This run uses the ASAP7 PDK with modified .lib files. The gates' delay, capacitance and power values were changed, so the results differ from those of the original ASAP7. The other PDK files (.lef, .gds, wire RC) are unchanged.

==> config.mk <==
export PLATFORM = asap7
export DESIGN_NAME = alu_design
export DESIGN_NICKNAME = d
export VERILOG_FILES = /design/src/rtl/alu_pkg.sv /design/src/rtl/alu_mul_stage.sv /design/src/rtl/alu_design.sv
export SDC_FILE = /design/constraint.sdc
export NUM_CORES = 1
export LEC_CHECK = 0
export ABC_AREA = 1
export BUFFER_PORTS_ARGS = -buffer_cell BUFx2_ASAP7_75t_R
export CAP_MARGIN = 20
export CORE_MARGIN = 1
export CORE_UTILIZATION = 28
export CORNER = TC
export DETAILED_ROUTE_END_ITERATION = 16
export PLACE_DENSITY_LB_ADDON = 0.08
export SYNTH_ARGS = -nofsm -noshare
export SYNTH_HDL_FRONTEND = slang
export SYNTH_SLANG_ARGS = --single-unit
export TC_NLDM_LIB_FILES = /design/modified/asap7sc7p5t_AO_RVT_TT_nldm_211120.lib /design/modified/asap7sc7p5t_INVBUF_RVT_TT_nldm_220122.lib /design/modified/asap7sc7p5t_OA_RVT_TT_nldm_211120.lib /design/modified/asap7sc7p5t_SIMPLE_RVT_TT_nldm_211120.lib /design/modified/asap7sc7p5t_SEQ_RVT_TT_nldm_220123.lib
==> constraint.sdc <==
# times in ps, capacitances in fF
create_clock -name CLK -period 820 [get_ports CLK]
set_clock_uncertainty 10 [all_clocks]
set_input_delay 41 -clock CLK [delete_from_list [all_inputs] [get_ports CLK]]
set_output_delay 41 -clock CLK [all_outputs]
set_load 2 [all_outputs]
==> src/rtl/alu_pkg.sv <==
// Shared types and constants for the registered ALU.
package alu_pkg;

    localparam int unsigned AluWidth    = 8;
    localparam int unsigned AluCmdWidth = 4;

    // Arithmetic command set (MODE=1).
    typedef enum logic [3:0] {
        CmdAdd    = 4'd0,
        CmdSub    = 4'd1,
        CmdAddCin = 4'd2,
        CmdSubCin = 4'd3,
        CmdIncA   = 4'd4,
        CmdDecA   = 4'd5,
        CmdIncB   = 4'd6,
        CmdDecB   = 4'd7,
        CmdCmp    = 4'd8,
        CmdMulInc = 4'd9,
        CmdMulShl = 4'd10
    } arith_cmd_e;

    // Logical command set (MODE=0).
    typedef enum logic [3:0] {
        CmdAnd    = 4'd0,
        CmdNand   = 4'd1,
        CmdOr     = 4'd2,
        CmdNor    = 4'd3,
        CmdXor    = 4'd4,
        CmdXnor   = 4'd5,
        CmdNotA   = 4'd6,
        CmdNotB   = 4'd7,
        CmdShr1A  = 4'd8,
        CmdShl1A  = 4'd9,
        CmdShr1B  = 4'd10,
        CmdShl1B  = 4'd11,
        CmdRolAB  = 4'd12,
        CmdRorAB  = 4'd13
    } logic_cmd_e;

    // INP_VALID encoding: bit0 = A valid, bit1 = B valid.
    localparam logic [1:0] InpNone = 2'b00;
    localparam logic [1:0] InpA    = 2'b01;
    localparam logic [1:0] InpB    = 2'b10;
    localparam logic [1:0] InpAB   = 2'b11;

    typedef struct packed {
        logic cout;
        logic oflow;
        logic g;
        logic l;
        logic e;
        logic err;
    } alu_flags_t;

    // A single-operand command is also satisfied when both operands are valid.
    function automatic logic valid_ok(logic [1:0] inp_valid, logic [1:0] need);
        return (need != InpNone) && ((inp_valid & need) == need);
    endfunction

endpackage

==> src/rtl/alu_mul_stage.sv <==
// Two-cycle multiply register stage: captures the product on start, then
// flags it ready for exactly one CE-qualified edge.
module alu_mul_stage
    import alu_pkg::*;
#(
    parameter int unsigned WIDTH = AluWidth
) (
    input  logic               clk_i,
    input  logic               rst_i,
    input  logic               ce_i,
    input  logic               start_i,
    input  logic               shl_i,
    input  logic [WIDTH-1:0]   opa_i,
    input  logic [WIDTH-1:0]   opb_i,
    output logic               busy_o,
    output logic [2*WIDTH-1:0] product_o
);

    logic               busy_q;
    logic [2*WIDTH-1:0] prod_q, prod_d;
    logic [2*WIDTH-1:0] a_ext, b_ext, a_shl;

    // Product of the selected multiply flavour, truncated to 2*WIDTH bits.
    always_comb begin
        a_ext = (2*WIDTH)'(opa_i);
        b_ext = (2*WIDTH)'(opb_i);
        a_shl = (2*WIDTH)'({opa_i[WIDTH-2:0], 1'b0});
        if (shl_i) begin
            prod_d = a_shl * b_ext;
        end else begin
            prod_d = (a_ext + 1'b1) * (b_ext + 1'b1);
        end
    end

    // Stage register; CE low freezes both the busy bit and the product.
    always_ff @(posedge clk_i) begin
        if (rst_i) begin
            busy_q <= 1'b0;
            prod_q <= '0;
        end else if (ce_i) begin
            if (busy_q) begin
                busy_q <= 1'b0;
            end else if (start_i) begin
                busy_q <= 1'b1;
                prod_q <= prod_d;
            end
        end
    end

    assign busy_o    = busy_q;
    assign product_o = prod_q;

endmodule

==> src/rtl/alu_design.sv <==
// Registered 8-bit ALU with arithmetic/logical command sets, operand valid
// qualifiers, clock enable and a two-cycle multiply path.
module alu_design
    import alu_pkg::*;
#(
    parameter int unsigned WIDTH     = AluWidth,
    parameter int unsigned CMD_WIDTH = AluCmdWidth
) (
    input  logic                 CLK,
    input  logic                 RST,
    input  logic [WIDTH-1:0]     OPA,
    input  logic [WIDTH-1:0]     OPB,
    input  logic                 CIN,
    input  logic                 CE,
    input  logic                 MODE,
    input  logic [CMD_WIDTH-1:0] CMD,
    input  logic [1:0]           INP_VALID,
    output logic [2*WIDTH-1:0]   RES,
    output logic                 COUT,
    output logic                 OFLOW,
    output logic                 G,
    output logic                 L,
    output logic                 E,
    output logic                 ERR
);

    localparam int unsigned ShW = $clog2(WIDTH);

    logic [2*WIDTH-1:0] res_q, res_d, res_calc;
    alu_flags_t         flags_q, flags_d, flags_calc;
    logic [1:0]         need;
    logic               cmd_ok, valid, range_err, is_mul, mul_req, mul_start;
    logic               mul_busy;
    logic [2*WIDTH-1:0] mul_product;

    logic [WIDTH:0]     add_sum, addc_sum, inc_a, inc_b;
    logic [WIDTH-1:0]   sub_d, subc_d, dec_a, dec_b, logic_res, rol_res, ror_res;
    logic               subc_borrow;
    logic [ShW-1:0]     rot_sh;
    logic [2*WIDTH-1:0] rol_dbl, ror_dbl;

    // Shared arithmetic and rotate datapath terms.
    always_comb begin
        add_sum     = {1'b0, OPA} + {1'b0, OPB};
        addc_sum    = add_sum + (WIDTH+1)'(CIN);
        sub_d       = OPA - OPB;
        subc_d      = OPA - OPB - WIDTH'(CIN);
        subc_borrow = {1'b0, OPA} < ({1'b0, OPB} + (WIDTH+1)'(CIN));
        inc_a       = {1'b0, OPA} + 1'b1;
        inc_b       = {1'b0, OPB} + 1'b1;
        dec_a       = OPA - 1'b1;
        dec_b       = OPB - 1'b1;
        rot_sh      = OPB[ShW-1:0];
        rol_dbl     = {OPA, OPA} << rot_sh;
        ror_dbl     = {OPA, OPA} >> rot_sh;
        rol_res     = rol_dbl[2*WIDTH-1:WIDTH];
        ror_res     = ror_dbl[WIDTH-1:0];
    end

    // Command decode, operand requirement and error/result selection.
    always_comb begin
        res_calc   = '0;
        flags_calc = '0;
        logic_res  = '0;
        need       = InpAB;
        cmd_ok     = 1'b1;
        range_err  = 1'b0;
        is_mul     = 1'b0;
        if (MODE) begin
            case (CMD)
                CmdAdd: begin
                    res_calc        = {{(WIDTH-1){1'b0}}, add_sum};
                    flags_calc.cout = add_sum[WIDTH];
                end
                CmdSub: begin
                    res_calc         = {{WIDTH{1'b0}}, sub_d};
                    flags_calc.oflow = OPA < OPB;
                end
                CmdAddCin: begin
                    res_calc        = {{(WIDTH-1){1'b0}}, addc_sum};
                    flags_calc.cout = addc_sum[WIDTH];
                end
                CmdSubCin: begin
                    res_calc         = {{WIDTH{1'b0}}, subc_d};
                    flags_calc.oflow = subc_borrow;
                end
                CmdIncA: begin
                    need     = InpA;
                    res_calc = {{(WIDTH-1){1'b0}}, inc_a};
                end
                CmdDecA: begin
                    need     = InpA;
                    res_calc = {{WIDTH{1'b0}}, dec_a};
                end
                CmdIncB: begin
                    need     = InpB;
                    res_calc = {{(WIDTH-1){1'b0}}, inc_b};
                end
                CmdDecB: begin
                    need     = InpB;
                    res_calc = {{WIDTH{1'b0}}, dec_b};
                end
                CmdCmp: begin
                    flags_calc.g = OPA > OPB;
                    flags_calc.l = OPA < OPB;
                    flags_calc.e = OPA == OPB;
                end
                CmdMulInc, CmdMulShl: is_mul = 1'b1;
                default: cmd_ok = 1'b0;
            endcase
        end else begin
            case (CMD)
                CmdAnd:   logic_res = OPA & OPB;
                CmdNand:  logic_res = ~(OPA & OPB);
                CmdOr:    logic_res = OPA | OPB;
                CmdNor:   logic_res = ~(OPA | OPB);
                CmdXor:   logic_res = OPA ^ OPB;
                CmdXnor:  logic_res = ~(OPA ^ OPB);
                CmdNotA:  begin need = InpA; logic_res = ~OPA;      end
                CmdNotB:  begin need = InpB; logic_res = ~OPB;      end
                CmdShr1A: begin need = InpA; logic_res = OPA >> 1;  end
                CmdShl1A: begin need = InpA; logic_res = OPA << 1;  end
                CmdShr1B: begin need = InpB; logic_res = OPB >> 1;  end
                CmdShl1B: begin need = InpB; logic_res = OPB << 1;  end
                CmdRolAB: begin
                    logic_res = rol_res;
                    range_err = |OPB[WIDTH-1:ShW];
                end
                CmdRorAB: begin
                    logic_res = ror_res;
                    range_err = |OPB[WIDTH-1:ShW];
                end
                default: cmd_ok = 1'b0;
            endcase
            res_calc = {{WIDTH{1'b0}}, logic_res};
        end

        valid   = valid_ok(INP_VALID, need);
        mul_req = is_mul & cmd_ok & valid;

        // Errors zero the result; an out-of-range rotate keeps its result.
        if (!cmd_ok || !valid) begin
            res_d       = '0;
            flags_d     = '0;
            flags_d.err = 1'b1;
        end else begin
            res_d       = res_calc;
            flags_d     = flags_calc;
            flags_d.err = range_err;
        end
    end

    // A new multiply is only accepted when the stage is idle.
    assign mul_start = mul_req & ~mul_busy;

    alu_mul_stage #(
        .WIDTH (WIDTH)
    ) u_mul_stage (
        .clk_i     (CLK),
        .rst_i     (RST),
        .ce_i      (CE),
        .start_i   (mul_start),
        .shl_i     (CMD == CMD_WIDTH'(CmdMulShl)),
        .opa_i     (OPA),
        .opb_i     (OPB),
        .busy_o    (mul_busy),
        .product_o (mul_product)
    );

    // Output registers: product when the multiply completes, hold on its
    // first edge, otherwise the freshly computed result.
    always_ff @(posedge CLK) begin
        if (RST) begin
            res_q   <= '0;
            flags_q <= '0;
        end else if (CE) begin
            if (mul_busy) begin
                res_q   <= mul_product;
                flags_q <= '0;
            end else if (!mul_start) begin
                res_q   <= res_d;
                flags_q <= flags_d;
            end
        end
    end

    assign RES   = res_q;
    assign COUT  = flags_q.cout;
    assign OFLOW = flags_q.oflow;
    assign G     = flags_q.g;
    assign L     = flags_q.l;
    assign E     = flags_q.e;
    assign ERR   = flags_q.err;

endmodule

==> asap7_excerpts/config.mk <==
# Some lines of asap7/config.mk
# The design's config.mk overrides what is set with ?=.
export DONT_USE_CELLS          = *x1p*_ASAP7* *xp*_ASAP7*
export DONT_USE_CELLS          += SDF* ICG*
export IO_PLACER_H             ?= M4
export IO_PLACER_V             ?= M5
export MIN_ROUTING_LAYER       ?= M2
export MIN_CLK_ROUTING_LAYER   ?= M4
export MAX_ROUTING_LAYER       ?= M7
==> asap7_excerpts/tech.lef <==
# Some lines of asap7/lef/asap7_tech_1x_201209.lef
LAYER M1
  TYPE ROUTING ;
  DIRECTION VERTICAL ;
  PITCH 0.036 ;
  WIDTH 0.018 ;
END M1
LAYER M2
  TYPE ROUTING ;
  DIRECTION HORIZONTAL ;
  WIDTH 0.018 ;
  PITCH 0.045 0.036 ;
END M2
LAYER M3
  TYPE ROUTING ;
  DIRECTION VERTICAL ;
  PITCH 0.036 ;
  WIDTH 0.018 ;
END M3
LAYER M4
  TYPE ROUTING ;
  DIRECTION HORIZONTAL ;
  PITCH 0.048 ;
  WIDTH 0.024 ;
END M4
LAYER M5
  TYPE ROUTING ;
  DIRECTION VERTICAL ;
  PITCH 0.048 ;
  WIDTH 0.024 ;
END M5
LAYER M6
  TYPE ROUTING ;
  DIRECTION HORIZONTAL ;
  PITCH 0.064 ;
  WIDTH 0.032 ;
END M6
LAYER M7
  TYPE ROUTING ;
  DIRECTION VERTICAL ;
  PITCH 0.064 ;
  WIDTH 0.032 ;
  TYPE ROUTING ;
  DIRECTION VERTICAL ;
END M7
# Some lines of asap7/lef/asap7sc7p5t_28_R_1x_220121a.lef
SITE asap7sc7p5t
  CLASS CORE ;
  SIZE 0.054 BY 0.270 ;
END asap7sc7p5t
==> asap7_excerpts/setRC.tcl <==
# Some lines of asap7/setRC.tcl
# kohm/um and fF/um, for estimates until the routed wires are extracted.
set_layer_rc -layer M2 -resistance 4.62311E-02 -capacitance 1.84542E-01
set_layer_rc -layer M3 -resistance 3.63251E-02 -capacitance 1.53955E-01
set_layer_rc -layer M4 -resistance 2.03083E-02 -capacitance 1.89434E-01
set_layer_rc -layer M5 -resistance 1.93005E-02 -capacitance 1.71593E-01
set_layer_rc -layer M6 -resistance 1.18619E-02 -capacitance 1.76146E-01
set_layer_rc -layer M7 -resistance 1.25311E-02 -capacitance 1.47030E-01
set_wire_rc -signal -resistance 3.23151E-02 -capacitance 1.73323E-01
set_wire_rc -clock -resistance 5.13971E-02 -capacitance 1.44549E-01
==> asap7_excerpts/modified/cells.lib <==
/* modified .lib: these are not the original PDK's values */
/* Excerpt of the modified library that the flow read. It holds, for a selection of cell families,
   the type with the most instances after synthesis of run 1. It also covers part of the worst setup
   path after layout of run 1. Delay tables are given for some arcs of that path, cut to the rows
   and columns near its slews and loads. Where several tables fit an arc's edges, the slowest sets
   its delay; tables that set no delay on this path are left out. The other tables are samples, cut
   to their first index points. Units and nominal conditions, the same in each file, are given once.
   Other cells, attributes and tables are omitted. */
/* /design/modified/asap7sc7p5t_AO_RVT_TT_nldm_211120.lib (modified) */
library (asap7sc7p5t_AO_RVT_TT_nldm_211120) {
  delay_model : table_lookup;
  capacitive_load_unit (1,ff);
  leakage_power_unit : "1pW";
  time_unit : "1ps";
  voltage_unit : "1V";
  nom_voltage : 0.7;
  lu_table_template (delay_template_7x7_x1) {
    variable_1 : input_net_transition;
    variable_2 : total_output_net_capacitance;
  }
  power_lut_template (power_template_7x7_x1) {
    variable_1 : input_transition_time;
    variable_2 : total_output_net_capacitance;
  }
  cell (AO21x1_ASAP7_75t_R) {
    area : 0.08748;
    leakage_power () {
      value : 332.452;
    }
    pin (Y) {
      direction : output;
      function : "(A1 * A2) + (B)";
      max_capacitance : 46.08;
      timing () {
        related_pin : "A1";
        timing_sense : positive_unate;
        timing_type : combinational;
        cell_rise (delay_template_7x7_x1) {
          index_1 ("10, 20, 40");
          index_2 ("1.44, 2.88");
          values ( \
            "18.9108, 24.2476", \
            "20.742, 26.0896", \
            "23.6465, 29.0855" \
          );
        }
      }
      internal_power () {
        related_pin : "B";
        when : "(!A1 * !A2)";
        rise_power (power_template_7x7_x1) {
          index_1 ("5, 10");
          index_2 ("0.72, 1.44, 2.88");
          values ( \
            "0.103093, 0.107229, 0.110614", \
            "0.0988502, 0.102752, 0.106262" \
          );
        }
      }
    }
    pin (A1) {
      direction : input;
      capacitance : 0.594947;
    }
    pin (A2) {
      direction : input;
      capacitance : 0.609921;
    }
    pin (B) {
      direction : input;
      capacitance : 0.610689;
    }
  }
}
/* /design/modified/asap7sc7p5t_INVBUF_RVT_TT_nldm_220122.lib (modified) */
library (asap7sc7p5t_INVBUF_RVT_TT_nldm_211120) {
  lu_table_template (delay_template_7x7_x1) {
    variable_1 : input_net_transition;
    variable_2 : total_output_net_capacitance;
  }
  cell (BUFx2_ASAP7_75t_R) {
    area : 0.0729;
    leakage_power () {
      value : 231.924;
    }
    pin (Y) {
      direction : output;
      function : "A";
      max_capacitance : 92.16;
      timing () {
        related_pin : "A";
        timing_sense : positive_unate;
        timing_type : combinational;
        cell_fall (delay_template_7x7_x1) {
          index_1 ("5, 10");
          index_2 ("1.44, 2.88, 5.76");
          values ( \
            "20.87, 24.315, 30.262", \
            "22.7744, 26.2439, 32.1916" \
          );
        }
      }
    }
    pin (A) {
      direction : input;
      capacitance : 0.710591;
    }
  }
  cell (INVx1_ASAP7_75t_R) {
    area : 0.04374;
    leakage_power () {
      value : 74.6918;
    }
    pin (Y) {
      direction : output;
      function : "!A";
      max_capacitance : 46.08;
      timing () {
        related_pin : "A";
        timing_sense : negative_unate;
        timing_type : combinational;
        cell_rise (delay_template_7x7_x1) {
          index_1 ("20, 40");
          index_2 ("0.72, 1.44, 2.88, 5.76, 11.52");
          values ( \
            "11.2454, 14.8105, 20.5297, 31.4838, 53.3905", \
            "15.2192, 20.0776, 27.389, 38.763, 60.6376" \
          );
        }
      }
    }
    pin (A) {
      direction : input;
      capacitance : 0.762511;
    }
  }
}
/* /design/modified/asap7sc7p5t_OA_RVT_TT_nldm_211120.lib (modified) */
library (asap7sc7p5t_OA_RVT_TT_nldm_211120) {
  lu_table_template (delay_template_7x7_x1) {
    variable_1 : input_net_transition;
    variable_2 : total_output_net_capacitance;
  }
  cell (OA21x2_ASAP7_75t_R) {
    area : 0.10206;
    leakage_power () {
      value : 446.333;
    }
    pin (Y) {
      direction : output;
      function : "(A1 * B) + (A2 * B)";
      max_capacitance : 92.16;
      timing () {
        related_pin : "A2";
        timing_sense : positive_unate;
        timing_type : combinational;
        cell_rise (delay_template_7x7_x1) {
          index_1 ("5, 10");
          index_2 ("1.44, 2.88");
          values ( \
            "20.8985, 24.6445", \
            "22.3981, 26.1454" \
          );
        }
      }
    }
    pin (A1) {
      direction : input;
      capacitance : 0.549137;
    }
    pin (A2) {
      direction : input;
      capacitance : 0.579042;
    }
    pin (B) {
      direction : input;
      capacitance : 0.566927;
    }
  }
}
/* /design/modified/asap7sc7p5t_SIMPLE_RVT_TT_nldm_211120.lib (modified) */
library (asap7sc7p5t_SIMPLE_RVT_TT_nldm_211120) {
  lu_table_template (delay_template_7x7_x1) {
    variable_1 : input_net_transition;
    variable_2 : total_output_net_capacitance;
  }
  power_lut_template (power_template_7x7_x1) {
    variable_1 : input_transition_time;
    variable_2 : total_output_net_capacitance;
  }
  cell (AND2x2_ASAP7_75t_R) {
    area : 0.08748;
    leakage_power () {
      value : 263.623;
    }
    pin (Y) {
      direction : output;
      function : "(A * B)";
      max_capacitance : 92.16;
      internal_power () {
        related_pin : "B";
        rise_power (power_template_7x7_x1) {
          index_1 ("5, 10");
          index_2 ("1.44, 2.88");
          values ( \
            "0.168093, 0.175703", \
            "0.164846, 0.172373" \
          );
        }
      }
    }
    pin (A) {
      direction : input;
      capacitance : 0.473659;
    }
    pin (B) {
      direction : input;
      capacitance : 0.515796;
    }
  }
  cell (AND3x1_ASAP7_75t_R) {
    area : 0.08748;
    pin (Y) {
      direction : output;
      function : "(A * B * C)";
      max_capacitance : 46.08;
      timing () {
        related_pin : "B";
        timing_sense : positive_unate;
        timing_type : combinational;
        cell_rise (delay_template_7x7_x1) {
          index_1 ("5, 10, 20");
          index_2 ("0.72, 1.44, 2.88, 5.76");
          values ( \
            "18.5954, 21.6319, 26.8705, 36.4354", \
            "19.5211, 22.5498, 27.7764, 37.356", \
            "21.3531, 24.3645, 29.5837, 39.1535" \
          );
        }
      }
    }
    pin (A) {
      direction : input;
      capacitance : 0.57796;
    }
    pin (B) {
      direction : input;
      capacitance : 0.541955;
    }
    pin (C) {
      direction : input;
      capacitance : 0.541244;
    }
  }
  cell (FAx1_ASAP7_75t_R) {
    area : 0.20412;
    leakage_power () {
      value : 394.672;
    }
    pin (CON) {
      direction : output;
      function : "(!A * !B) + (!A * !CI) + (!B * !CI)";
      max_capacitance : 46.08;
      internal_power () {
        related_pin : "CI";
        when : "(!A * B)";
        rise_power (power_template_7x7_x1) {
          index_1 ("5, 10");
          index_2 ("0.72, 1.44");
          values ( \
            "0.305456, 0.306642", \
            "0.303295, 0.304339" \
          );
        }
      }
    }
    pin (SN) {
      direction : output;
      function : "(A * B * !CI) + (A * !B * CI) + (!A * B * CI) + (!A * !B * !CI)";
      max_capacitance : 46.08;
      timing () {
        related_pin : "CON";
        timing_sense : negative_unate;
        timing_type : combinational_fall;
        when : "(A * B * !CI)";
        cell_fall (delay_template_7x7_x1) {
          index_1 ("20, 40, 80");
          index_2 ("0.72, 1.44");
          values ( \
            "12.7523, 16.0195", \
            "16.6408, 21.0889", \
            "21.6774, 27.799" \
          );
        }
      }
    }
    pin (A) {
      direction : input;
      capacitance : 2.13754;
    }
    pin (B) {
      direction : input;
      capacitance : 2.33615;
    }
    pin (CI) {
      direction : input;
      capacitance : 1.74852;
    }
  }
  cell (NAND2x1_ASAP7_75t_R) {
    area : 0.08748;
    leakage_power () {
      value : 190.682;
    }
    pin (Y) {
      direction : output;
      function : "(!A) + (!B)";
      max_capacitance : 46.08;
      timing () {
        related_pin : "A";
        timing_sense : negative_unate;
        timing_type : combinational;
        cell_rise (delay_template_7x7_x1) {
          index_1 ("5, 10");
          index_2 ("0.72, 1.44");
          values ( \
            "11.6224, 14.9423", \
            "13.5436, 16.9725" \
          );
        }
      }
    }
    pin (A) {
      direction : input;
      capacitance : 1.0793;
    }
    pin (B) {
      direction : input;
      capacitance : 1.07946;
    }
  }
  cell (NOR2x1_ASAP7_75t_R) {
    area : 0.08748;
    leakage_power () {
      value : 184.641;
    }
    pin (Y) {
      direction : output;
      function : "(!A * !B)";
      max_capacitance : 46.08;
      timing () {
        related_pin : "B";
        timing_sense : negative_unate;
        timing_type : combinational;
        cell_fall (delay_template_7x7_x1) {
          index_1 ("20, 40");
          index_2 ("1.44, 2.88, 5.76");
          values ( \
            "15.7241, 21.059, 31.0569", \
            "20.7489, 27.7766, 38.5774" \
          );
        }
      }
    }
    pin (A) {
      direction : input;
      capacitance : 0.971319;
    }
    pin (B) {
      direction : input;
      capacitance : 0.986665;
    }
  }
  cell (OR3x1_ASAP7_75t_R) {
    area : 0.08748;
    leakage_power () {
      value : 133.362;
    }
    pin (Y) {
      direction : output;
      function : "(A) + (B) + (C)";
      max_capacitance : 46.08;
      timing () {
        related_pin : "A";
        timing_sense : positive_unate;
        timing_type : combinational;
        cell_rise (delay_template_7x7_x1) {
          index_1 ("5, 10");
          index_2 ("0.72, 1.44, 2.88");
          values ( \
            "18.3605, 22.5837, 30.6094", \
            "20.673, 24.8882, 32.9265" \
          );
        }
      }
    }
    pin (A) {
      direction : input;
      capacitance : 0.709811;
    }
    pin (B) {
      direction : input;
      capacitance : 0.663674;
    }
    pin (C) {
      direction : input;
      capacitance : 0.664018;
    }
  }
  cell (XOR2x2_ASAP7_75t_R) {
    area : 0.16038;
    leakage_power () {
      value : 447.482;
    }
    pin (Y) {
      direction : output;
      function : "(A * !B) + (!A * B)";
      max_capacitance : 92.16;
      timing () {
        related_pin : "B";
        timing_sense : negative_unate;
        timing_type : combinational;
        when : "A";
        cell_rise (delay_template_7x7_x1) {
          index_1 ("20, 40, 80");
          index_2 ("1.44, 2.88, 5.76, 11.52, 23.04");
          values ( \
            "47.5516, 52.3272, 60.5288, 75.4765, 104.458", \
            "54.9558, 59.8142, 68.0105, 82.9261, 111.888", \
            "65.522, 70.2949, 78.485, 93.4678, 122.47" \
          );
        }
      }
    }
    pin (A) {
      direction : input;
      capacitance : 1.14184;
    }
    pin (B) {
      direction : input;
      capacitance : 1.20532;
    }
  }
}
/* /design/modified/asap7sc7p5t_SEQ_RVT_TT_nldm_220123.lib (modified) */
library (asap7sc7p5t_SEQ_RVT_TT_nldm_220123) {
  lu_table_template (delay_template_7x7) {
    variable_1 : input_net_transition;
    variable_2 : total_output_net_capacitance;
  }
  cell (DFFHQNx1_ASAP7_75t_R) {
    area : 0.2916;
    leakage_power () {
      value : 312.442;
    }
    pin (QN) {
      direction : output;
      function : "IQN";
      max_capacitance : 46.08;
      timing () {
        related_pin : "CLK";
        timing_sense : non_unate;
        timing_type : rising_edge;
        cell_rise (delay_template_7x7) {
          index_1 ("5, 10, 20");
          index_2 ("0.72, 1.44");
          values ( \
            "64.7021, 71.4267", \
            "67.0836, 73.8158", \
            "71.58, 78.3142" \
          );
        }
      }
    }
    pin (CLK) {
      direction : input;
      capacitance : 0.545946;
    }
    pin (D) {
      direction : input;
      capacitance : 0.642645;
    }
    ff (IQN,IQNN) {
      clocked_on : "CLK";
      next_state : "!D";
    }
  }
}
The following results are with the modified .lib, not the original.
== Cells and area after synthesis of run 1, for the excerpt's cell types ==
{| class="wikitable"
|+ Instances and area
! cell !! number !! area of all instances (µm²)
|-
| INVx1 || 215 || 9.404
|-
| AND2x2 || 155 || 13.559
|-
| AO21x1 || 137 || 11.985
|-
| NOR2x1 || 128 || 11.197
|-
| NAND2x1 || 90 || 7.873
|-
| FAx1 || 65 || 13.268
|-
| XOR2x2 || 60 || 9.623
|-
| AND3x1 || 60 || 5.249
|-
| BUFx2 || 57 || 4.155
|-
| OA21x2 || 52 || 5.307
|-
| DFFHQNx1 || 39 || 11.372
|-
| OR3x1 || 16 || 1.400
|-
| other types (28) || 262 || 34.103
|-
| total || 1336 || 138.495
|}

== Cell delays on the worst setup path of the routed design of run 1 ==
Loads are pin plus wire capacitance. Wire resistance can move a delay away from a plain table lookup.

* Kind: input-to-reg
* Input arrival: 41.0 ps

{| class="wikitable"
|+ Arcs
! cell !! pins !! edge in and out !! wire delay to the input (ps) !! input slew (ps) !! fanout !! output load (fF) !! arc delay (ps) !! arrival at the output (ps)
|-
| BUFx2 || A->Y || fall->fall || 0.0 || 0.1 || 2 || 1.95 || 20.2 || 61.2
|-
| BUFx3 || A->Y || fall->fall || 0.1 || 12.9 || 17 || 21.96 || 45.2 || 106.6
|-
| XOR2x2 || B->Y || fall->rise || 4.5 || 68.8 || 9 || 8.10 || 80.7 || 191.8
|-
| AND2x2 || A->Y || rise->rise || 1.9 || 55.5 || 1 || 2.37 || 25.5 || 219.2
|-
| FAx1 || B->SN || rise->fall || 0.1 || 14.1 || 2 || 2.59 || 67.3 || 286.6
|-
| XOR2x2 || B->Y || fall->rise || 0.3 || 72.7 || 2 || 2.15 || 65.9 || 352.9
|-
| NOR2x1 || B->Y || rise->fall || 0.1 || 21.2 || 1 || 2.37 || 19.5 || 372.5
|-
| FAx1 || B->CON || fall->rise || 0.1 || 30.6 || 1 || 0.81 || 26.6 || 399.2
|-
| FAx1 || CON->SN || rise->fall || 0.0 || 34.1 || 1 || 0.85 || 16.2 || 415.4
|-
| INVx1 || A->Y || fall->rise || 0.0 || 27.6 || 2 || 1.14 || 15.1 || 430.5
|-
| AND3x1 || B->Y || rise->rise || 0.1 || 16.9 || 2 || 2.81 || 28.7 || 459.3
|-
| FAx1 || CI->CON || rise->fall || 0.2 || 25.1 || 1 || 0.87 || 19.3 || 478.8
|-
| INVx1 || A->Y || fall->rise || 0.1 || 24.0 || 3 || 3.19 || 22.9 || 501.8
|-
| OA21x2 || A1->Y || rise->rise || 0.2 || 32.4 || 1 || 0.72 || 28.0 || 530.0
|-
| OA21x2 || A2->Y || rise->rise || 0.1 || 9.8 || 2 || 1.41 || 22.2 || 552.3
|-
| AND3x1 || A->Y || rise->rise || 0.1 || 12.4 || 2 || 1.74 || 23.5 || 575.9
|-
| OA21x2 || A1->Y || rise->rise || 0.1 || 17.7 || 3 || 2.45 || 28.1 || 604.1
|-
| AO21x1 || A1->Y || rise->rise || 0.3 || 17.0 || 2 || 2.51 || 24.0 || 628.4
|-
| XNOR2x2 || B->Y || rise->fall || 0.2 || 23.8 || 1 || 0.56 || 46.3 || 674.9
|-
| OA21x2 || A1->Y || fall->fall || 0.0 || 11.3 || 1 || 1.06 || 25.0 || 699.9
|-
| AOI221x1 || B1->Y || fall->rise || 0.1 || 12.8 || 1 || 0.69 || 13.3 || 713.4
|}

* Data arrival time: 713.4 ps
* Data required time: 845.7 ps
* Slack: 132.3 ps

The following results are with the modified .lib, not the original.
==> run summary, run 1 <==
Global routing
• 0 — final global-route overflow total
• 25 — maximum number of pins on one net before global-route repair
• 9.20% — GR Util All Layers
• 6560 µm — global-route wire length before repair
• 10.2k — number of global-route vias before repair

Route
• 11.6k — routed via count
• 0 — DRC viols
• 2030 µm — M2 Wirelength
• 4 — first-pass detailed-route iteration total
• 7.66 — number of vias per cell after detailed routing
• M5 — top layer reached by signal wires
• 279 µm — length of routed M4 wiring
• 2220 µm — M3 wire length
• 4550 µm — Total Wirelength
• 0 — Antenna Nets Post-Route
• 262 — violation count after the first detailed-routing iteration
• 3.00 µm — average routed wire per standard cell

CTS
• 19 ps — Clock transition at path regs
• 5 — number of buffers created by CTS
• 2 — htree depth
• 57 ps — clock insertion delay at the later pin of the skew report
• 0 — Post CTS Setup Buffer Count
• 1 — count of hold-fix buffers inserted at cts
• BUFx8 — Clk Tree Root Cell
• 0 — total of cells resized after clock tree synthesis
• 2 — clock tree buffer depth
• built — CTS tree
• 39 — number of sinks handled by clock tree synthesis

Pwr
• 233 nW — static leakage
• 1310 µV — peak ir drop on the vdd network
• 0.622 mW — Total Power Consumption
• 4290 nW/µm² — Power Density

Timing
• 40.5% — worst-case headroom to the max-slew limit
• 0 — total of endpoints with negative setup slack in the final report
• no — setup repair after global routing missed its margin
• 132 ps — Setup WS post-layout
• 21.2 ps — smallest hold slack
• 83.9% — Tcrit/Tclk final
• 0 — count of final hold-check violations
• 0 ps — accumulated negative setup slack
• 688 ps — Final Critical Period
• 0 — total count of max-transition violations in the final report
• 1450 MHz — Achievable Freq
• 190 ps — transition time at the pin with the least slew margin

Layout
• 29.5% — Final Util
• 11.4 µm² — sequential cell area
• 1443 — number of nets at the end of the flow
• 2525 — filler cell count
• 0 — antenna diode count
• 4.80% — layout overhead on the synthesized area
• 112 µm² — multi-input combinational cell area
• 29.4% — layout cell share with drive strength beyond 1
• 1516 — count of non-filler cells in the finished layout
• 145 µm² — final instance area

Setup path
• 436 ps — slack of the worst reg-to-reg path
• flop — Critical Path End Type
• 17 — largest fanout of any net on the critical path
• 713 ps — data arrival at the endpoint of the critical path
• RES[9]$_SDFFE_PP0P_ — RR Endpoint
• 846 ps — Req. time, crit path
• input pin — Worst setup SP type
• u_mul_stage.busy_o$_SDFFE_PP0P_ — r2r startpoint
• input pin to flop — class of the most critical setup path
• 5 — number of cells on the worst reg-to-reg path

Logic synthesis
• 40 — count of distinct cell types in the synthesized netlist
• 0.104 µm² — mean area per synthesized cell
• 1428 — synthesized netlist net count
• 8.21% — sequential share of the synthesized area
• 138 µm² — post-synth design cell area
• 39 — number of flip-flops and latches in the synthesized netlist
• 0% — ys async rst share
• INVx1, AND2x2, AO21x1 — cell types with the highest counts after synthesis
• 1336 — Syn Inst Count
• 1 — synth warn
• AND2x2, FAx1, AO21x1 — most area-consuming cells after synthesis
• DFFHQNx1 — most used flip-flop cell after synthesis
• INVx1 — top-count cell post-synth
• 9.79% — Yosys top cell area share
• AND2x2 — largest area contributor in the synthesized netlist

Die
• 24.2 µm — die outline width
• 491 µm² — core area
• 82 — std cell rows
• 588 µm² — DIE AREA
• 24.2 µm — die height
• 49 — boundary pin count
• 28.2% — Initial Util

Placement
• 1507 — cell count after placement
• 48 — Port Buf Inserts
• 73.4 ps — pre-CTS setup slack
• 0.596 — final weighted congestion of routability-driven global placement
• 144 µm² — DP Area
• 3720 µm — HPWL after DPL

Min path
• 3 — Hold Path Cell Cnt
• u_mul_stage.busy_o$_SDFFE_PP0P_ — sink of the worst hold path
• input pin to flop — worst min-delay path class
• CE — worst min-delay path startpoint

Job
• 0 — max-cap violations

Outcome
• finished, final reports clean — outcome

==> sequential cells by signal, indices dropped and copies added (netlist names) <==
signal,flops
u_mul_stage.product_o,16
ERR,1
L,1
OFLOW,1
G,1
u_mul_stage.busy_o,1
E,1
COUT,1
RES,16
==> layer usage <==
metal,vias to the layer above,track usage (%)
M1,4300,-
M2,6767,23.2
M3,527,19.0
M4,26,1.47
M5,0,0.620
M6,0,0
M7,-,0
==> placed cells by master, fill, tap and decap left out, types with 19 or more instances in the layout <==
| cell type | n |
|---|---|
| INVx1 | 215 |
| AND2x2 | 155 |
| AO21x1 | 137 |
| NOR2x1 | 128 |
| NAND2x1 | 90 |
| FAx1 | 65 |
| AOI21x1 | 61 |
| XOR2x2 | 60 |
| AND3x1 | 60 |
| OA21x2 | 52 |
| BUFx2 | 51 |
| DFFHQNx1 | 39 |
| OAI21x1 | 38 |
| AOI22x1 | 26 |
| BUFx3 | 23 |
| AO32x1 | 22 |
| AND5x1 | 19 |
==> worst max-delay path, cell delays in order <==
cell      delay, ps
BUFx2            20
BUFx3            45
XOR2x2           81
AND2x2           26
FAx1             67
XOR2x2           66
NOR2x1           19
FAx1             43
INVx1            15
AND3x1           29
FAx1             19
INVx1            23
OA21x2           28
OA21x2           22
AND3x1           23
OA21x2           28
AO21x1           24
XNOR2x2          46
OA21x2           25
AOI221x1         13
==> final cells by class <==
cell class | instances | area share, %
inverter | 215 | 6.48
clock buffer | 8 | 0.844
multi-input combinational | 1015 | 77.4
tap | 164 | 3.29
sequential | 39 | 7.84
timing repair buffer | 75 | 4.15
==> cells by family after synthesis <==
family | after synthesis | synth area share, %
flops | 39 | 8.21
simple gates | 485 | 31.6
buf+inv | 282 | 10.7
xor+xnor | 75 | 8.71
compound gates | 387 | 31.0
fa+ha+maj | 68 | 9.86
==> power by group <==
part           total [mW]  internal, mW  switching [mW]  leakage (nW)
clock              0.0554        0.0331          0.0223          2.78
sequential         0.0566        0.0555         0.00103          11.7
combinational       0.510         0.252           0.258           218
total               0.622         0.341           0.281           233
==> how the worst max path moves through the flow <==
stage / start / endpoint
after global placement: OPB[0] / u_mul_stage.product_o[12]$_SDFFE_PP0P_
after detailed placement: OPA[1] / u_mul_stage.product_o[12]$_SDFFE_PP0P_
after CTS: OPA[1] / u_mul_stage.product_o[12]$_SDFFE_PP0P_
after floorplan: OPA[3] / u_mul_stage.product_o[12]$_SDFFE_PP0P_
final: OPA[1] / u_mul_stage.product_o[12]$_SDFFE_PP0P_
after global routing: OPA[2] / u_mul_stage.product_o[12]$_SDFFE_PP0P_
(Power assumes the default switching activity.)
==> run 2: changes to the inputs <==
ABC_AREA = 0   (was 1)
clock period = 615 ps   (was 820 ps; I/O delays follow)
The following results are with the modified .lib, not the original.
==> run summary, run 2 <==
Layout
• BUFx3 — most common cell after layout, fill and taps aside
• 18.4% — layout overhead on the synthesized area
• 1589 — number of nets at the end of the flow
• 2630 — filler cell count
• 50.4% — layout cell share with drive strength beyond 1
• BUFx3, INVx1, AND2x2 — commonest cells after routing, fill and taps aside
• 1663 — count of non-filler cells in the finished layout
• 0 — antenna diode count
• 172 µm² — final instance area

Logic synthesis
• 1375 — synthesized netlist net count
• 0.113 µm² — mean area per synthesized cell
• XNOR2x2 — largest area contributor in the synthesized netlist
• 9.96% — Yosys top cell area share
• 145 µm² — post-synth design cell area
• 1283 — Syn Inst Count
• DFFHQNx1 — most used flip-flop cell after synthesis
• INVx1, AND2x2, AO21x1 — cell types with the highest counts after synthesis
• 47 — count of distinct cell types in the synthesized netlist
• 7.84% — sequential share of the synthesized area
• 0% — ys async rst share
• XNOR2x2, FAx1, DFFHQNx1 — most area-consuming cells after synthesis
• 1 — synth warn
• INVx1 — top-count cell post-synth
• 39 — number of flip-flops and latches in the synthesized netlist

Timing
• 1270 MHz — Achievable Freq
• 0 — count of final hold-check violations
• 0 — total count of max-transition violations in the final report
• 185 ps — transition time at the pin with the least slew margin
• 5.61 ps — smallest hold slack
• -172 ps — Setup WS post-layout
• 787 ps — Final Critical Period
• yes — setup repair after global routing missed its margin
• 128% — Tcrit/Tclk final
• 42.1% — worst-case headroom to the max-slew limit
• 9 — total of endpoints with negative setup slack in the final report

Outcome
• finished, violations left — outcome
• setup timing — failing checks

CTS
• BUFx8 — Clk Tree Root Cell
• built — CTS tree
• 39 — number of sinks handled by clock tree synthesis
• 19 ps — Clock transition at path regs
• 2 — clock tree buffer depth
• 58 ps — clock insertion delay at the later pin of the skew report
• 2 — htree depth
• 5 — number of buffers created by CTS

Global routing
• 41 — maximum number of pins on one net before global-route repair
• 11.4k — number of global-route vias before repair
• 9.67% — GR Util All Layers
• 0 — final global-route overflow total
• 7220 µm — global-route wire length before repair

Die
• 613 µm² — DIE AREA
• 24.8 µm — die height
• 24.8 µm — die outline width
• 83 — std cell rows
• 508 µm² — core area
• 49 — boundary pin count
• 28.5% — Initial Util

Pwr
• 3700 µV — peak ir drop on the vdd network
• 284 nW — static leakage
• 6580 nW/µm² — Power Density

Min path
• input pin to flop — worst min-delay path class
• RST — worst min-delay path startpoint
• u_mul_stage.product_o[3]$_SDFFE_PP0P_ — sink of the worst hold path
• 2 — Hold Path Cell Cnt

Route
• 7.71 — number of vias per cell after detailed routing
• 3.01 µm — average routed wire per standard cell
• 258 — violation count after the first detailed-routing iteration
• 2440 µm — M3 wire length
• 2170 µm — M2 Wirelength
• 5010 µm — Total Wirelength
• 0 — Antenna Nets Post-Route
• 0 — DRC viols
• 5 — first-pass detailed-route iteration total
• 324 µm — length of routed M4 wiring
• 12.8k — routed via count

Placement
• 1638 — cell count after placement
• 167 µm² — DP Area
• 48 — Port Buf Inserts
• 0.612 — final weighted congestion of routability-driven global placement
• 4100 µm — HPWL after DPL

Setup path
• RES[10]$_SDFFE_PP0P_ — RR Endpoint
• 187 ps — slack of the worst reg-to-reg path
• input pin — Worst setup SP type
• input pin to flop — class of the most critical setup path
• u_mul_stage.busy_o$_SDFFE_PP0P_ — r2r startpoint
• 5 — number of cells on the worst reg-to-reg path
• 6 — largest fanout of any net on the critical path
• 656 ps — Req. time, crit path
• flop — Critical Path End Type
• 828 ps — data arrival at the endpoint of the critical path

Job
• 0 — max-cap violations

## run 2: cell count changes in the layout (fill, tap and decap cells not counted), moves of 40 or more
cell,delta
AOI21x1,-43
MAJx2,+46
INVx1,-65
NOR2x1,-81
AND2x2,-40
BUFx3,+199
XNOR2x2,+77
## run 2: worst max-delay path, stage by stage
cell,delay (ps)
BUFx12f,16
BUFx6f,19
AND5x2,28
XNOR2x1,43
AND2x2,27
FAx1,40
INVx1,22
FAx1,66
XOR2x2,56
FAx1,47
INVx1,18
FAx1,23
INVx1,20
FAx1,27
MAJx2,36
OA221x2,37
OR2x2,41
OA21x2,28
OA21x2,24
OA22x2,28
XOR2x2,38
XNOR2x1,28
OR3x1,40
OA211x2,39
## run 2: per-stage QoR
stage / power, mW / setup slack (ps) / util, % / TNS [ps]
3_5_place_dp: 1.03 / -262 / 32.8 / -1715
3_3_place_gp: 1.03 / -257 / 32.8 / -1687
2_1_floorplan: 0.813 / -239 / - / -1192
6_report: 1.13 / -172 / 33.8 / -787
4_1_cts: 1.12 / -178 / 33.7 / -823
5_1_grt: 1.17 / -195 / 33.8 / -1054
## run 2: layer usage
metal | part of all wire, % | up-vias | global-route usage [%]
M2 | 43 | 7427 | 24.0
M4 | 6.5 | 63 | 1.60
M1 | - | 4723 | -
M5 | 1.3 | 2 | 1.12
M3 | 49 | 601 | 19.9
M6 | 0 | 2 | 0
M7 | 0 | - | 0
## run 2: cell families after synthesis
logic type | after synthesis | synth area share (%)
and+or+nand+nor | 396 | 25.0
AOI/OAI and AO/OA | 364 | 29.5
buffers and inverters | 236 | 9.13
xor gates and xnor gates | 134 | 14.9
adders and majority gates | 114 | 13.6
DFF | 39 | 7.84
## run 2: layout make-up
cell class / instances / area, µm² / area share (%)
multi-input cells: 1009 / 121 / 70.5
inverters: 153 / 6.75 / 3.93
well taps: 166 / 4.84 / 2.82
clock buffers: 7 / 1.25 / 0.730
flip-flops and latches: 39 / 11.4 / 6.63
repair buffers: 289 / 26.5 / 15.4
## run 2: worst max-delay path by stage
stage	slack (ps)	cells past startpoint	endpoint	start
5_1_grt	-195	24	u_mul_stage.product_o[13]$_SDFFE_PP0P_	OPA[0]
2_1_floorplan	-239	23	u_mul_stage.product_o[13]$_SDFFE_PP0P_	OPA[3]
3_5_place_dp	-262	22	u_mul_stage.product_o[13]$_SDFFE_PP0P_	OPA[1]
3_3_place_gp	-257	22	u_mul_stage.product_o[13]$_SDFFE_PP0P_	OPA[1]
6_report	-172	24	u_mul_stage.product_o[13]$_SDFFE_PP0P_	OPA[0]
4_1_cts	-178	20	u_mul_stage.product_o[13]$_SDFFE_PP0P_	OPA[0]
## run 2: timing repair
item	CTS	global route
setup endpoints to repair	9	9
cloned	1	0
hold buffers	1	0
setup buffers	13	4
pin swaps	40	14
gates resized for setup	54	3
hold endpoints to repair	1	0
## run 2: power by group
part | switching [mW] | leakage [nW] | total (mW) | internal, mW
clock network | 0.0294 | 2.96 | 0.0761 | 0.0467
logic | 0.394 | 270 | 0.979 | 0.584
registers | 0.00131 | 11.7 | 0.0753 | 0.0739
total | 0.425 | 284 | 1.13 | 0.705
==> run 3: changes to the inputs <==
--- a/config.mk
+++ b/config.mk
@@ -13,4 +13,5 @@
 export CORNER = TC
 export DETAILED_ROUTE_END_ITERATION = 16
+export HOLD_SLACK_MARGIN = 12.0
 export PLACE_DENSITY_LB_ADDON = 0.08
 export SYNTH_ARGS = -nofsm -noshare
==> constraint.sdc (replaced) <==
# times in ps, capacitances in fF
create_clock -name CLK -period 615 [get_ports CLK]
set_clock_uncertainty 10 [all_clocks]
set_input_delay 123 -clock CLK [delete_from_list [all_inputs] [get_ports CLK]]
set_output_delay 123 -clock CLK [all_outputs]
set_load 2 [all_outputs]
The following results are with the modified .lib, not the original.
==> run summary, run 3 (synthesis results as in run 2) <==
Outcome
• finished, violations left — outcome
• setup timing — failing checks

Layout
• BUFx3, INVx1, AND2x2 — commonest cells after routing, fill and taps aside
• BUFx3 — most common cell after layout, fill and taps aside
• 20.7% — layout overhead on the synthesized area
• 0 — antenna diode count
• 1620 — number of nets at the end of the flow
• 175 µm² — final instance area
• 34.4% — Final Util
• 51.6% — layout cell share with drive strength beyond 1

Setup path
• FAx1 — crit-path most repeated cell
• FAx1 — master of the slowest instance on the critical path
• flop — Critical Path End Type
• 5 — largest fanout of any net on the critical path
• 60 ps — biggest cell delay along the critical path
• input pin to flop — class of the most critical setup path
• u_mul_stage.busy_o$_SDFFE_PP0P_ — r2r startpoint
• 655 ps — Req. time, crit path
• BUFx6f > AND4x2 > XNOR2x1 > OR2x2 > FAx1 > XNOR2x2 > XOR2x2 > FAx1 > NOR2x1 > FAx1 > INVx1 > FAx1 > MAJx2 > OA221x2 > OR2x6 > OA21x2 > OA21x2 > OA22x2 > XOR2x2 > XNOR2x1 > OR3x1 > OA211x2 — crit-path cells
• 918 ps — data arrival at the endpoint of the critical path
• OPA[2] — start point of the critical path
• input pin — Worst setup SP type

Route
• 2.98 µm — average routed wire per standard cell
• 4 — first-pass detailed-route iteration total
• 13.0k — routed via count
• 0 — Antenna Nets Post-Route
• 5060 µm — Total Wirelength
• 275 — violation count after the first detailed-routing iteration
• 7.66 — number of vias per cell after detailed routing
• 0 — DRC viols

Timing
• -263 ps — Setup WS post-layout
• 10 — total of endpoints with negative setup slack in the final report
• 124 ps — transition time at the pin with the least slew margin
• 61.1% — worst-case headroom to the max-slew limit
• 143% — Tcrit/Tclk final
• 878 ps — Final Critical Period
• 1140 MHz — Achievable Freq
• 0 — total count of max-transition violations in the final report
• -1721 ps — accumulated negative setup slack
• 0 — count of final hold-check violations
• yes — setup repair after global routing missed its margin

Die
• 49 — boundary pin count
• 24.8 µm — die outline width
• 613 µm² — DIE AREA
• 508 µm² — core area
• 28.5% — Initial Util
• 24.8 µm — die height
• 83 — std cell rows

Placement
• 169 µm² — DP Area
• 4200 µm — HPWL after DPL
• 48 — Port Buf Inserts
• 0.617 — final weighted congestion of routability-driven global placement

Global routing
• 11.5k — number of global-route vias before repair
• 0 — final global-route overflow total
• 7300 µm — global-route wire length before repair
• 9.74% — GR Util All Layers
• 38 — maximum number of pins on one net before global-route repair

CTS
• 18 ps — Clock transition at path regs
• 2 — htree depth
• 39 — number of sinks handled by clock tree synthesis
• BUFx8 — Clk Tree Root Cell
• built — CTS tree
• 2 — clock tree buffer depth
• 5 — number of buffers created by CTS
• 0 — count of hold-fix buffers inserted at cts
• 57 ps — clock insertion delay at the later pin of the skew report

Pwr
• 1.14 mW — Total Power Consumption
• 3440 µV — peak ir drop on the vdd network
• 293 nW — static leakage
• 6530 nW/µm² — Power Density

Min path
• flop to flop — worst min-delay path class
• u_mul_stage.product_o[10]$_SDFFE_PP0P_ — worst min-delay path startpoint

Job
• 0 — max-cap violations

run 3: power breakdown:
group / total [mW] / switching, mW / internal (mW)
Sequential: 0.0753 / 0.00134 / 0.0739
Clock: 0.0761 / 0.0292 / 0.0469
Combinational: 0.991 / 0.397 / 0.593
Total: 1.14 / 0.428 / 0.714
run 3: metrics by stage:
| step | instances | hold WS [ps] | setup slack [ps] |
|---|---|---|---|
| 6_report | 1695 | 61.2 | -263 |
| 5_1_grt | 1695 | 62.6 | -287 |
| 4_1_cts | 1687 | 60.5 | -261 |
| 3_5_place_dp | 1665 | 61.7 | -347 |
| 3_3_place_gp | 1665 | 61.7 | -342 |
| 2_1_floorplan | 1283 | 58.6 | -331 |
run 3: cell type report:
type                            count  area [µm²]
Fill cell                        2605         333
Multi-Input combinational cell   1008         121
Timing Repair Buffer              321        29.7
Sequential cell                    39        11.4
Inverter                          153        6.74
Tap cell                          166        4.84
Clock buffer                        8        1.30
run 3: layer usage:
metal	vias to the layer above	part of all wire (%)	track usage (%)	routed length (µm)
M7	-	0	0	0
M6	0	0	0	0
M5	0	1.2	1.07	61
M4	41	7.2	1.87	363
M3	627	49	20.0	2470
M2	7530	43	24.0	2160
M1	4786	-	-	-
run 3: final timing paths:
kind	endpoint	slack, ps	cells past startpoint
min	RES[10]$_SDFFE_PP0P_	61	1
min reg2reg	RES[10]$_SDFFE_PP0P_	61	1
max reg2reg	u_mul_stage.product_o[5]$_SDFFE_PP0P_	216	6
max	u_mul_stage.product_o[13]$_SDFFE_PP0P_	-263	22
run 3: critical path: cells and delay by family:
| family | cells | cell delay, ps |
|---|---|---|
| AOI/OAI and AO/OA | 5 | 154 |
| adders and majority gates | 5 | 197 |
| xor gates and xnor gates | 5 | 212 |
| and+or+nand+nor | 5 | 188 |
| buffers and inverters | 2 | 38 |
run 3: what timing repair did:
action	CTS	global route
endpoints found under the setup margin	17	17
gates resized for setup	49	17
setup buffers	15	9
cloned	0	2
pin swaps	39	29
